`src/rtl/instruction_fetch_unit_if.sv`:
```
// Instruction-memory read bus between the fetch unit (master) and memory (slave).
interface instruction_fetch_unit_if;
   localparam int unsigned ADDR_W = 16;
   localparam int unsigned DATA_W = 16;

   logic [ADDR_W-1:0] mem_addr;
   logic              mem_rd_req;
   logic              mem_rd_ack;
   logic [DATA_W-1:0] mem_rd_data;

   modport master (
      output mem_addr,
      output mem_rd_req,
      input  mem_rd_ack,
      input  mem_rd_data
   );

   modport slave (
      input  mem_addr,
      input  mem_rd_req,
      output mem_rd_ack,
      output mem_rd_data
   );
endinterface

```
`src/rtl/instruction_fetch_unit.sv`:
```
// Instruction fetch unit: issues reads at current_PC, buffers one fetched word
// for decode and computes the sequential or branch next PC for the PC register.
module instruction_fetch_unit #(
   parameter logic [15:0] RESET_VECTOR = 16'h0000,
   parameter logic [15:0] PC_STEP      = 16'd2
) (
   input  logic                     clk,
   input  logic                     rst,
   input  logic [15:0]              current_PC,
   output logic [15:0]              new_PC,
   instruction_fetch_unit_if.master mem,
   input  logic                     branch_valid,
   input  logic [15:0]              branch_target,
   input  logic                     halt,
   input  logic                     stall,
   output logic [15:0]              instr_out,
   output logic                     instr_valid
);

   localparam int unsigned PC_W = 16;

   typedef enum logic [1:0] {
      ST_IDLE   = 2'd0,
      ST_RUN    = 2'd1,
      ST_HALTED = 2'd2
   } state_e;

   state_e          state_q, state_d;
   logic [PC_W-1:0] new_pc_q, new_pc_d;
   logic [PC_W-1:0] instr_q, instr_d;
   logic            valid_q, valid_d;
   logic            br_pend_q, br_pend_d;

   logic            rd_req_c;
   logic            ack_acc_c;

   // Request whenever running, not halted, and the output buffer can take a word.
   always_comb begin
      rd_req_c  = (state_q == ST_RUN) && !halt && !(valid_q && stall);
      ack_acc_c = rd_req_c && mem.mem_rd_ack;
   end

   assign mem.mem_addr   = current_PC;
   assign mem.mem_rd_req = rd_req_c;

   // State and datapath registers; reset discards any outstanding read.
   always_ff @(posedge clk or posedge rst) begin
      if (rst) begin
         state_q   <= ST_IDLE;
         new_pc_q  <= RESET_VECTOR;
         instr_q   <= '0;
         valid_q   <= 1'b0;
         br_pend_q <= 1'b0;
      end else begin
         state_q   <= state_d;
         new_pc_q  <= new_pc_d;
         instr_q   <= instr_d;
         valid_q   <= valid_d;
         br_pend_q <= br_pend_d;
      end
   end

   // Next state, next PC, output buffer and pending-branch bookkeeping.
   always_comb begin
      state_d   = state_q;
      new_pc_d  = new_pc_q;
      instr_d   = instr_q;
      valid_d   = valid_q;
      br_pend_d = br_pend_q;

      unique case (state_q)
         ST_IDLE:   state_d = ST_RUN;
         ST_RUN:    if (halt)  state_d = ST_HALTED;
         ST_HALTED: if (!halt) state_d = ST_RUN;
         default:   state_d = ST_IDLE;
      endcase

      // An outstanding read is abandoned on entry to HALTED; nothing to discard later.
      if (state_q == ST_RUN && halt) begin
         br_pend_d = 1'b0;
      end

      // Decode takes the buffered word.
      if (valid_q && !stall) begin
         valid_d = 1'b0;
      end

      if (branch_valid) begin
         // Target wins over any fetched or buffered word.
         new_pc_d = branch_target;
         valid_d  = 1'b0;
         if (rd_req_c && !mem.mem_rd_ack) begin
            br_pend_d = 1'b1;
         end else if (ack_acc_c) begin
            br_pend_d = 1'b0;
         end
      end else if (ack_acc_c) begin
         if (br_pend_q) begin
            // Word belongs to the pre-branch path: drop it.
            br_pend_d = 1'b0;
         end else begin
            instr_d  = mem.mem_rd_data;
            valid_d  = 1'b1;
            new_pc_d = PC_W'(current_PC + PC_STEP);
         end
      end
   end

   assign new_PC      = new_pc_q;
   assign instr_out   = instr_q;
   assign instr_valid = valid_q;

endmodule

```
`src/flat_wrapper.sv`:
```
// flat-port wrapper written by rule: the top's interface ports become plain ports
module instruction_fetch_unit_flat 
#(
   parameter logic [15:0] RESET_VECTOR = 16'h0000,
   parameter logic [15:0] PC_STEP      = 16'd2
)
  (clk, rst, current_PC, new_PC, branch_valid, branch_target, halt, stall, instr_out, instr_valid, mem_mem_addr, mem_mem_rd_req, mem_mem_rd_ack, mem_mem_rd_data);
  instruction_fetch_unit_if mem_i ();
  input  logic clk;
  input  logic rst;
  input  logic [15:0] current_PC;
  output logic [15:0] new_PC;
  input  logic branch_valid;
  input  logic [15:0] branch_target;
  input  logic halt;
  input  logic stall;
  output logic [15:0] instr_out;
  output logic instr_valid;
  output wire logic [$bits(mem_i.mem_addr)-1:0] mem_mem_addr;
  output wire logic [$bits(mem_i.mem_rd_req)-1:0] mem_mem_rd_req;
  input wire logic [$bits(mem_i.mem_rd_ack)-1:0] mem_mem_rd_ack;
  input wire logic [$bits(mem_i.mem_rd_data)-1:0] mem_mem_rd_data;
  assign mem_mem_addr = mem_i.mem_addr;
  assign mem_mem_rd_req = mem_i.mem_rd_req;
  assign mem_i.mem_rd_ack = mem_mem_rd_ack;
  assign mem_i.mem_rd_data = mem_mem_rd_data;
  instruction_fetch_unit #(.RESET_VECTOR(RESET_VECTOR), .PC_STEP(PC_STEP)) u_core (.clk(clk), .rst(rst), .current_PC(current_PC), .new_PC(new_PC), .mem(mem_i), .branch_valid(branch_valid), .branch_target(branch_target), .halt(halt), .stall(stall), .instr_out(instr_out), .instr_valid(instr_valid));
endmodule
```
`config.mk`:
```
export PLATFORM = ihp-sg13g2
export DESIGN_NAME = instruction_fetch_unit_flat
export DESIGN_NICKNAME = d
export VERILOG_FILES = /design/src/rtl/instruction_fetch_unit_if.sv /design/src/rtl/instruction_fetch_unit.sv /design/src/flat_wrapper.sv
export SDC_FILE = /design/constraint.sdc
export NUM_CORES = 1
export LEC_CHECK = 0
export BUFFER_PORTS_ARGS = -buffer_cell sg13g2_buf_2
export CAP_MARGIN = 40
export CELL_PAD_IN_SITES_DETAIL_PLACEMENT = 0
export CELL_PAD_IN_SITES_GLOBAL_PLACEMENT = 1
export CORE_AREA = 20 20 116 119
export CTS_CLUSTER_DIAMETER = 60
export DETAILED_ROUTE_END_ITERATION = 8
export DIE_AREA = 0 0 136 139
export GPL_TIMING_DRIVEN = 0
export PLACE_DENSITY = 0.95
export SYNTH_ARGS = -nofsm -noshare
export SYNTH_HDL_FRONTEND = slang
export SYNTH_SLANG_ARGS = --single-unit
```
`constraint.sdc`:
```
create_clock -name clk -period 2.84 [get_ports clk]
set_clock_uncertainty 0.2 [all_clocks]
set_input_delay 0.426 -clock clk [delete_from_list [all_inputs] [get_ports clk]]
set_output_delay 0.426 -clock clk [all_outputs]
set_load 0.1 [all_outputs]
```
Word level (Yosys, flattened, before mapping):

Cells that the tools add are included.

* add/sub/neg operators: 1
* multiply operators: 0
* divide/modulo/power cells: 0
* order comparisons: 0
* equality and inequality tests: 5
* shift-type cells: 0
* multiplexer cells: 16
* bitwise operators: 2
* reductions and logical operators: 16

Operators by type and width (count)
* 16-bit 2-to-1 mux: 3
* 16-bit by 2-bit adder with 16-bit output (second input constant): 1
* 1-bit 2-to-1 mux: 10
* 1-bit logical AND: 7
* 2-bit inequality test (second input constant): 3
* 2-bit case mux with 3 select lines: 1
* 1-bit logical NOT: 4
* 2-bit 2-to-1 mux: 2
* 2-bit AND reduction: 2
* 3-bit AND reduction: 1
* 2-bit by 1-bit == test with 1-bit output (second input constant): 1
* 2-bit == test (second input constant): 1
* 2-bit logical NOT: 1
* 1-bit inverter: 2
* 2-bit nonzero test: 1

* register bits after elaboration: 36
* latch bits: 0
* RAM bits: 0
* bits in read-only memories: 0
* output and inout bits: 50
* word-level logic and storage cells: 45
* memories kept: 0

Depth between registers and ports, before layout:

Gate-level depths: netlist (run 1).

* word-level depth: 7
* depth in mapped cells: 7
* gate-level depth less buffers: 4

Least setup slack after synthesis (run 1):

Ideal clock, no wire load.

* kind: register to output
* start point: reg u_core.valid_q, in the netlist u_core.instr_valid
* end point: out mem_mem_rd_req
* data arrival time: 0.937 ns
* path slack: 1.277 ns
* cell stages (with the launch flop): 3
* path through: dfrbpq_1 -> nand2_2 -> and3_1

* word-level cells in the longest chain between the ends: 3

RTL lines
* from (decl): line instruction_fetch_unit.sv:31 `logic valid_q, valid_d;`
* from (signal assigned): line instruction_fetch_unit.sv:58 `valid_q <= valid_d;`
* 1-bit logical AND: line instruction_fetch_unit.sv:39 `rd_req_c = (state_q == ST_RUN) && !halt && !(valid_q && stall);`
* 1-bit logical NOT: line instruction_fetch_unit.sv:39
* 1-bit logical AND: line instruction_fetch_unit.sv:39
* to (decl): line flat_wrapper.sv:20 `output wire logic [$bits(mem_i.mem_rd_req)-1:0] mem_mem_rd_req;`

Every way passes these cells.

Final worst setup path (run 1):

* start point: in halt
* end point: reg u_core.new_pc_q[7], in the netlist u_core.new_PC[7]

* word-level cells in the longest chain between the ends: 6

RTL lines
* from (decl): line flat_wrapper.sv:15 `input logic halt;`
* 1-bit logical NOT: line instruction_fetch_unit.sv:39
* 1-bit logical AND (2 in a row): line instruction_fetch_unit.sv:39
* 1-bit logical AND: line instruction_fetch_unit.sv:40 `ack_acc_c = rd_req_c && mem.mem_rd_ack;`
* 2-bit nonzero test (no line)
* 2-bit AND reduction (no line)
* to (signal assigned): line instruction_fetch_unit.sv:56 `new_pc_q <= new_pc_d;`
* to (decl): line instruction_fetch_unit.sv:29 `logic [PC_W-1:0] new_pc_q, new_pc_d;`

Every way passes these cells.
A chain may end at the register's enable or synchronous reset.

==> results by group, run 1 <==
Outcome
  • Status: finished clean

Global route
  • Antenna violations before repair: 0
  • Gr ovfl total: 0
  • Number of global-route vias before repair: 1836
  • Wire length of the first global-routing pass: 12.6 mm
  • Largest net degree at the start of global routing: 9
  • GR Util All Layers: 6.22%

Yosys
  • Syn nets: 242
  • Largest family of logic cells by synthesized area: simple AND/OR/NAND/NOR gates
  • Yosys cell types: 28
  • Compound-Gate Fraction of Synth Area: 5.90%
  • Synth Register Bits: 36
  • Yosys warns: 1
  • Dominant cell type by area after synthesis: dfrbpq_1
  • Synthesized cell area: 3470 um2
  • Post-synthesis mux area share: 14.7%
  • Simple-gate share of the synthesized area: 16.1%
  • Post-synthesis sequential area ratio: 50.9%
  • Cells after synthesis: 188
  • Area contributors post-synth: dfrbpq_1, mux2_1, buf_1, xnor2_1, a22oi_1
  • Top cell type's share of synthesized area: 50.9%
  • Avg Synthesized Cell Area: 18.4 um2
  • Xor and xnor area share after synthesis: 4.61%

Power
  • Pwr dens: 464 nW/um2
  • Worst vdd ir: 3.52 mV
  • Leakage: 298 nW
  • Total Power: 2.16 mW

Cells and area
  • Area Growth Syn to Fin: 34.3%
  • NumNets Final: 370
  • Antenna cells: 0
  • Non-filler cells, final: 318
  • Fillers: 539
  • Layout cell share with drive strength beyond 1: 37.4%

Detailed routing
  • Via count: 1676
  • Routed wire length: 8.61 mm
  • DRC Markers: 0
  • Routed Metal2 length: 4.12 mm
  • Drt first-iter violations: 95
  • Post-DR wirelength/cell: 27.1 um
  • Metal4 Wirelength: 45 um
  • Final ANT Viol Nets: 0
  • DR top layer: Metal4
  • DRT Pass-1 Iters: 4
  • DR vias/cell: 5.27
  • Routed wl Metal3: 4.44 mm

Floorplanning
  • Core ar.: 9030 um2
  • Tapcells inserted: 0
  • Initial Util: 38.4%
  • Die height: 139 um
  • # IOs: 104
  • Cell Rows: 25
  • Die width: 136 um
  • Die area: 18900 um2

Setup path
  • Setup crit end kind: register
  • Critical path data arrival time: 1.59 ns
  • FF-to-FF setup slack: 1.17 ns
  • Critical Path Slowest Stage Cell: a221oi_1
  • Crit path cell chain: buf_2, nor3_2, nand3_1, buf_4, buf_4, buf_1, buf_2, buf_1, a221oi_1
  • Worst setup SP type: primary input
  • Worst Path Required: 2.71 ns
  • Largest stage delay on the critical path: 0.18 ns
  • Crit path max fanout: 8
  • CP Class: primary input to register

Placed design
  • Placed Cells incl. Taps: 305
  • Count of input and output buffers: 103
  • Gpl congestion: 0.552
  • Final HPWL from detailed placement: 7.06 mm

Timing
  • Final setup vio count: 0
  • Worst slew margin: 90.0%
  • Max-fanout violation count: 0
  • RSZ-0062 raised after global routing: false
  • Worst-margin pin slew: 0.250 ns
  • Final period utilization: 60.5%
  • Slew Limit Fails: 0
  • Final hold viol count: 0
  • Peak Freq: 582 MHz
  • Fin crit period: 1.72 ns
  • Setup TNS: 0 ns

CTS
  • Num CTS Buffers: 9
  • Clk sinks: 36
  • Worst-path clk slew: 0.04 ns
  • Post-CTS resize count: 0
  • Root Buffer: buf_4
  • Setup Buffers After CTS: 0
  • Worst-Skew Late Latency: 0.22 ns
  • CTS tree: built
  • CTS Hold Bufs: 0
  • Clock buffer depth: 2
  • H-tree depth: 3

Worst hold path
  • Worst Hold Class: register to register

Job
  • Max_cap viols: 0
[sequential cells by signal, summed over array words and instances, names as in the netlist]
signal              cells
u_core.br_pend_q        1
u_core.instr_out       16
u_core.instr_valid      1
u_core.new_PC          16
u_core.state_q          2
[cells by family after synthesis]
logic type / Yosys count
AO/OA/AOI/OAI: 20
flip-flops: 36
multiplexers: 28
AND/OR/NAND/NOR: 58
XOR/XNOR: 11
buffers and inverters: 35
[path summary, 6_finish.rpt]
kind,end,cells past startpoint,startpoint
max reg2reg,u_core.new_PC[7],8,u_core.state_q[1]
max,u_core.new_PC[7],9,halt
min in group asynchronous,u_core.instr_out[7],3,rst
min reg2reg,u_core.instr_out[2],1,u_core.instr_out[2]
max in group asynchronous,u_core.instr_out[5],5,rst
min,u_core.instr_out[2],1,u_core.instr_out[2]
[synth_stat cells, drive strengths merged]
cell / count
and2: 2
nor3: 5
a22oi: 10
dfrbpq: 36
xor2: 2
mux2: 28
a21oi: 3
or2: 2
inv: 8
nand3b: 4
nand3: 5
nor2b: 11
nand2: 7
buf: 27
nor2: 10
or4: 3
o21ai: 6
a221oi: 1
nand4: 5
xnor2: 9
nor4: 3
and3: 1
[critical path, delay by kind of cell]
kind            cells  cell delay, ns
buf+inv             6            0.74
simple gates        2            0.23
compound gates      1            0.18
[power by group]
group / total, mW / switching (mW) / internal [mW]
registers: 0.963 / 0.0557 / 0.907
clock network: 0.241 / 0.120 / 0.120
logic: 0.955 / 0.711 / 0.244
total: 2.16 / 0.887 / 1.27
[cell type report]
cell class | instances | area, um2 | share of cell area, %
buffer | 27 | 229 | 4.91
clock buffer | 9 | 131 | 2.81
clock inverter | 4 | 21.8 | 0.468
inverter | 8 | 43.5 | 0.935
multi-input combinational | 117 | 1430 | 30.7
sequential | 36 | 1760 | 37.9
timing repair buffer | 117 | 1040 | 22.3
[per-stage QoR]
step	setup WS [ns]	instance area, um2	hold slack [ns]	util, %
finish	1.12	4660	0.122	51.6
global route	1.03	4660	0.132	51.6
CTS	1.12	4660	0.125	51.6
detailed placement	0.880	4500	0.107	49.9
global placement	1.08	4400	0.102	48.8
floorplan	1.28	3470	0.0910	-
[placed cells by master (no fill, tap or decap), types with 3 or more instances in the layout]
cell	instances
buf_2	104
buf_1	37
dfrbpq_1	36
mux2_1	28
inv_1	12
buf_4	11
nor2b_1	11
a22oi_1	10
nor2_1	9
xnor2_1	9
nand2_1	6
o21ai_1	6
nand3_1	5
nand4_1	5
nor3_1	4
nand3b_1	4
a21oi_1	3
or4_1	3
nor4_1	3
[per-layer routing]
metal | track usage [%] | vias to the layer above
Metal1 | - | 925
Metal2 | 14.0 | 740
Metal3 | 11.1 | 11
Metal4 | 0 | 0
Metal5 | 0 | -
(Power assumes the default switching activity.)
==> run 2: changes to the inputs <==
Settings changed: CORE_AREA 20 20 116 119 to 20 20 124 127, DIE_AREA 0 0 136 139 to 0 0 144 147, PLACE_DENSITY 0.95 to 0.87.
Clock period 2.84 ns to 1.46 ns, I/O delays scaled along.
==> results by group, run 2 (synthesized netlist as in run 1, its figures left out) <==
CTS
  • Clock buffer depth: 2 (unchanged)
  • Num CTS Buffers: 9 (unchanged)
  • Root Buffer: buf_4
  • Worst-path clk slew: 0.04 ns (about the same)
  • CTS tree: built
  • Worst-Skew Late Latency: 0.23 ns (about the same)
  • Clk sinks: 36 (unchanged)
  • H-tree depth: 3 (unchanged)

Detailed routing
  • Routed wire length: 9.66 mm (+12%)
  • Post-DR wirelength/cell: 26.9 um (-0.60%)
  • DRC Markers: 0 (unchanged)
  • DR vias/cell: 5.15 (-2.2%)
  • Via count: 1850 (+10%)
  • DRT Pass-1 Iters: 4 (unchanged)
  • Drt first-iter violations: 97 (+2.1%)
  • Final ANT Viol Nets: 0 (unchanged)

Global route
  • Number of global-route vias before repair: 1920 (+4.6%)
  • Wire length of the first global-routing pass: 14.0 mm (+11%)
  • GR Util All Layers: 6.19% (-0.033 points)
  • Largest net degree at the start of global routing: 9 (unchanged)
  • Gr ovfl total: 0 (unchanged)
  • Antenna violations before repair: 0 (unchanged)

Timing
  • Slew Limit Fails: 0 (unchanged)
  • Worst-margin pin slew: 0.250 ns (+0.000304 ns)
  • Hold_ws: 0.0115 ns (-0.111 ns)
  • Final period utilization: 95.9%
  • Worst slew margin: 90.0% (about the same)
  • Peak Freq: 714 MHz
  • Final setup vio count: 0 (unchanged)
  • Fin crit period: 1.40 ns
  • Final hold viol count: 0 (unchanged)
  • Max-fanout violation count: 0 (unchanged)

Floorplanning
  • Core ar.: 10600 um2 (+17%)
  • Cell Rows: 27 (+8.0%)
  • # IOs: 104 (unchanged)
  • Die height: 147 um (+5.8%)
  • Initial Util: 32.8% (-5.6 points)
  • Die area: 21200 um2 (+12%)
  • Die width: 144 um (+5.9%)
  • Tapcells inserted: 0 (unchanged)

Cells and area
  • Antenna cells: 0 (unchanged)
  • Layout cell share with drive strength beyond 1: 35.4% (-2.0 points)
  • Commonest cells after routing, fill and taps aside: buf_2, buf_1, dlygate4sd3_1, dfrbpq_1, mux2_1
  • Fillers: 588 (+9.1%)
  • Post-layout util: 50.0% (-1.5 points)
  • Area Growth Syn to Fin: 52.7%
  • NumNets Final: 408 (+10%)
  • Final instance area: 5290 um2 (+14%)
  • Most common cell after layout, fill and taps aside: buf_2

Setup path
  • Setup crit end kind: register
  • Worst Path Required: 1.37 ns (-1.34 ns)
  • Largest stage delay on the critical path: 0.20 ns (+0.02 ns)
  • Critical path data arrival time: 1.31 ns (-0.28 ns)
  • CP Class: register to register
  • Critical Path Slowest Stage Cell: dfrbpq_2
  • Crit path cell chain: nor3_2, nand3_1, buf_8, buf_4, buf_4, buf_2, buf_8, a22oi_1, nand3_1
  • Worst setup SP type: register
  • CP Buf/Inv Count: 5 (-1)
  • Crit path max fanout: 8 (unchanged)
  • Delay-heaviest family, CP: buffers and inverters

Power
  • Worst vdd ir: 12.5 mV (+260%)
  • Pwr dens: 821 nW/um2 (+77%)
  • Leakage: 377 nW (+26%)
  • Total Power: 4.35 mW (+100%)

Placed design
  • Count of input and output buffers: 103 (unchanged)
  • Final HPWL from detailed placement: 7.44 mm (+5.3%)
  • Gpl congestion: 0.572 (+3.7%)
  • Placed Area: 4500 um2 (-0.12%)

Job
  • Max_cap viols: 0 (unchanged)

Worst hold path
  • Worst Hold Class: primary input to register

Outcome
  • Status: finished clean
==> run 2: changes by cell type in the layout (fill, tap and decap cells not counted), sizes merged <==
cell	before	now
buf	153	161
dlygate4sd3	0	33
==> run 2: power by group <==
| part | switching, mW | internal [mW] |
|---|---|---|
| clock | 0.245 | 0.257 |
| sequential | 0.112 | 1.77 |
| combinational | 1.41 | 0.553 |
==> run 2: path summary, 6_finish.rpt <==
check	startpoint	end	slack [ns]	cells past startpoint
setup / recovery	u_core.state_q[1]	u_core.new_PC[10]	0.06	9
hold / removal	stall	u_core.instr_valid	0.01	3
setup reg to reg	u_core.state_q[1]	u_core.new_PC[10]	0.06	9
hold reg to reg	u_core.instr_out[7]	u_core.instr_out[7]	0.12	1
max in group asynchronous	rst	u_core.instr_out[6]	0.46	4
min in group asynchronous	rst	u_core.instr_out[9]	0.03	2
==> run 2: stage by stage <==
stage	cells	setup WS [ns]	setup TNS, ns
floorplan	188	0.111	0
global placement	291	-0.123	-4.92
detailed placement	304	-0.353	-4.85
CTS	350	0.00865	0
global route	359	-0.0151	-0.0357
finish	359	0.0602	0
==> run 2: metal layers <==
| layer | wire length [um] | GRT usage (%) |
|---|---|---|
| Metal5 | 0 | 0 |
| Metal4 | 101 | 0 |
| Metal3 | 4420 | 10.0 |
| Metal2 | 5140 | 15.4 |
==> run 2: worst register-to-register path, delay by kind of cell, from the launching register on <==
kind / cells / stage delay, ns
buffers and inverters: 5 / 0.48
DFF: 1 / 0.20
and+or+nand+nor: 3 / 0.31
AOI/OAI and AO/OA: 1 / 0.08
==> run 2: timing repair <==
action | in CTS | in global routing
setup endpoints to repair | 17 | 18
pin swaps | 2 | 5
resized for setup | 6 | 4
setup buffers | 1 | 5
hold buffers | 29 | 4
hold endpoints to repair | 29 | 4
==> run 2: layout make-up <==
class,count,area [um2],share of cell area [%]
flip-flops and latches,36,1770,33.4
repair buffers,155,1640,30.9
clock inverters,4,21.8,0.411
inverters,8,43.5,0.822
multi-input cells,117,1430,27.0
plain buffers,27,238,4.49
clock buffers,12,152,2.88
==> run 3: changes to the inputs <==
Settings changed: CAP_MARGIN 40 to 0, HOLD_SLACK_MARGIN set to 0.05, PLACE_DENSITY 0.87 to 0.86.
==> results by group, run 3 (synthesized netlist as in run 1, its figures left out) <==
Outcome
  • Status: finished clean

Setup path
  • Worst setup SP type: primary input
  • Worst Path Required: 1.37 ns (about the same)
  • FF-to-FF setup slack: 0.06 ns (about the same)
  • Most common cell on crit path: buf_2
  • Setup crit end kind: register
  • Critical Path Slowest Stage Cell: dlygate4sd3_1
  • CP Class: primary input to register
  • Critical path data arrival time: 1.32 ns (about the same)
  • Crit path cell chain: dlygate4sd3_1, buf_2, nand4_1, buf_2, nor4_1, mux2_1, nand2_1
  • Crit path max fanout: 7 (-1)
  • Largest stage delay on the critical path: 0.35 ns (+0.15 ns)

CTS
  • H-tree depth: 3 (unchanged)
  • Worst-Skew Late Latency: 0.23 ns (about the same)
  • Clock buffer depth: 2 (unchanged)
  • Num CTS Buffers: 9 (unchanged)
  • Worst-path clk slew: 0.05 ns (about the same)
  • Root Buffer: buf_4
  • Clk sinks: 36 (unchanged)
  • CTS tree: built

Timing
  • Fin crit period: 1.41 ns (+0.0107 ns)
  • Max-fanout violation count: 0 (unchanged)
  • Worst slew margin: 90.9% (+0.85 points)
  • Setup TNS: 0 ns (unchanged)
  • Worst-margin pin slew: 0.229 ns (-0.0213 ns)
  • Slew Limit Fails: 0 (unchanged)
  • Final period utilization: 96.6% (+0.74 points)
  • Final hold viol count: 0 (unchanged)
  • Peak Freq: 709 MHz (-0.76%)
  • Final setup vio count: 0 (unchanged)

Floorplanning
  • Die width: 144 um (unchanged)
  • Die height: 147 um (unchanged)
  • Die area: 21200 um2 (unchanged)
  • Initial Util: 32.8% (unchanged)
  • Core ar.: 10600 um2 (unchanged)
  • Tapcells inserted: 0 (unchanged)
  • # IOs: 104 (unchanged)
  • Cell Rows: 27 (unchanged)

Detailed routing
  • Post-DR wirelength/cell: 26.4 um (-1.8%)
  • DRC Markers: 0 (unchanged)
  • Metal4 Wirelength: 31 um (-69%)
  • DRT Pass-1 Iters: 4 (unchanged)
  • Final ANT Viol Nets: 0 (unchanged)
  • DR vias/cell: 5.01 (-2.8%)
  • DR top layer: Metal4
  • Routed wire length: 9.70 mm (+0.39%)
  • Routed wl Metal3: 4.31 mm (-2.5%)
  • Via count: 1839 (-0.59%)
  • Routed Metal2 length: 5.36 mm (+4.2%)
  • Drt first-iter violations: 58 (-40%)

Global route
  • Largest net degree at the start of global routing: 9 (unchanged)
  • Wire length of the first global-routing pass: 14.6 mm (+4.5%)
  • Antenna violations before repair: 0 (unchanged)
  • Number of global-route vias before repair: 2063 (+7.4%)
  • Gr ovfl total: 0 (unchanged)
  • GR Util All Layers: 6.34% (+0.15 points)

Cells and area
  • Non-filler cells, final: 367 (+2.2%)
  • NumNets Final: 416 (+2.0%)
  • Area Growth Syn to Fin: 57.9%
  • Layout cell share with drive strength beyond 1: 35.7% (+0.32 points)
  • Antenna cells: 0 (unchanged)
  • Commonest cells after routing, fill and taps aside: buf_2, dlygate4sd3_1, buf_1
  • Post-layout util: 51.7% (+1.7 points)
  • Most common cell after layout, fill and taps aside: buf_2

Power
  • Leakage: 360 nW (-4.4%)
  • Worst vdd ir: 7.29 mV (-42%)
  • Pwr dens: 797 nW/um2 (-3.0%)

Placed design
  • Gpl congestion: 0.585 (+2.1%)
  • Count of input and output buffers: 103 (unchanged)
  • Placed Cells incl. Taps: 304 (unchanged)
  • Final HPWL from detailed placement: 7.37 mm (-0.85%)

Job
  • Max_cap viols: 0 (unchanged)

Worst hold path
  • Worst Hold Class: primary input to register
==> run 3: per-stage QoR <==
| stage | total power [mW] | hold slack [ns] | area [um2] | setup WS, ns |
|---|---|---|---|---|
| after floorplan | 3.35 | 0.0910 | 3470 | 0.111 |
| after global placement | 3.73 | 0.103 | 4400 | -0.123 |
| after detailed placement | 3.76 | 0.109 | 4500 | -0.333 |
| after CTS | 4.35 | 0.0509 | 5400 | 0.00580 |
| after global routing | 4.52 | 0.0595 | 5470 | -0.0271 |
| final | 4.36 | 0.0573 | 5470 | 0.0494 |
==> run 3: where the power goes <==
| group | internal, mW | switching [mW] |
|---|---|---|
| logic | 0.567 | 1.41 |
| clock network | 0.257 | 0.244 |
| registers | 1.77 | 0.110 |
| total | 2.60 | 1.77 |
==> run 3: layer usage <==
metal | vias up | global-route usage [%]
Metal5 | - | 0
Metal1 | 1024 | -
Metal4 | 0 | 0
Metal3 | 8 | 9.88
Metal2 | 807 | 16.3
==> run 3: worst paths after layout <==
kind / from / to / cells after the start
worst max-delay path: current_PC[8] / u_core.new_PC[12] / 7
worst min-delay path: current_PC[10] / u_core.new_PC[10] / 4
worst max register to register: u_core.br_pend_q / u_core.instr_out[12] / 7
worst min register to register: u_core.instr_out[0] / u_core.instr_out[0] / 1
max in group asynchronous: rst / u_core.new_PC[5] / 5
min in group asynchronous: rst / u_core.instr_out[6] / 3
==> run 3: cell type report <==
type | count | area [um2]
plain buffers | 27 | 254
multi-input cells | 117 | 1440
inverters | 8 | 43.5
fillers | 610 | 5110
repair buffers | 163 | 1790
clock buffers | 12 | 152
flip-flops and latches | 36 | 1770
clock inverters | 4 | 21.8
==> run 3: repair_timing <==
item,CTS,global route
pin swaps,1,4
hold buffers,43,0
resized for setup,6,9
setup endpoints to repair,15,30
hold endpoints to repair,36,0
setup buffers,1,3
==> run 3: critical path, delay by kind of cell <==
kind | cells | cell delay (ns)
buffers and inverters | 3 | 0.58
AND/OR/NAND/NOR | 3 | 0.32
multiplexers | 1 | 0.20
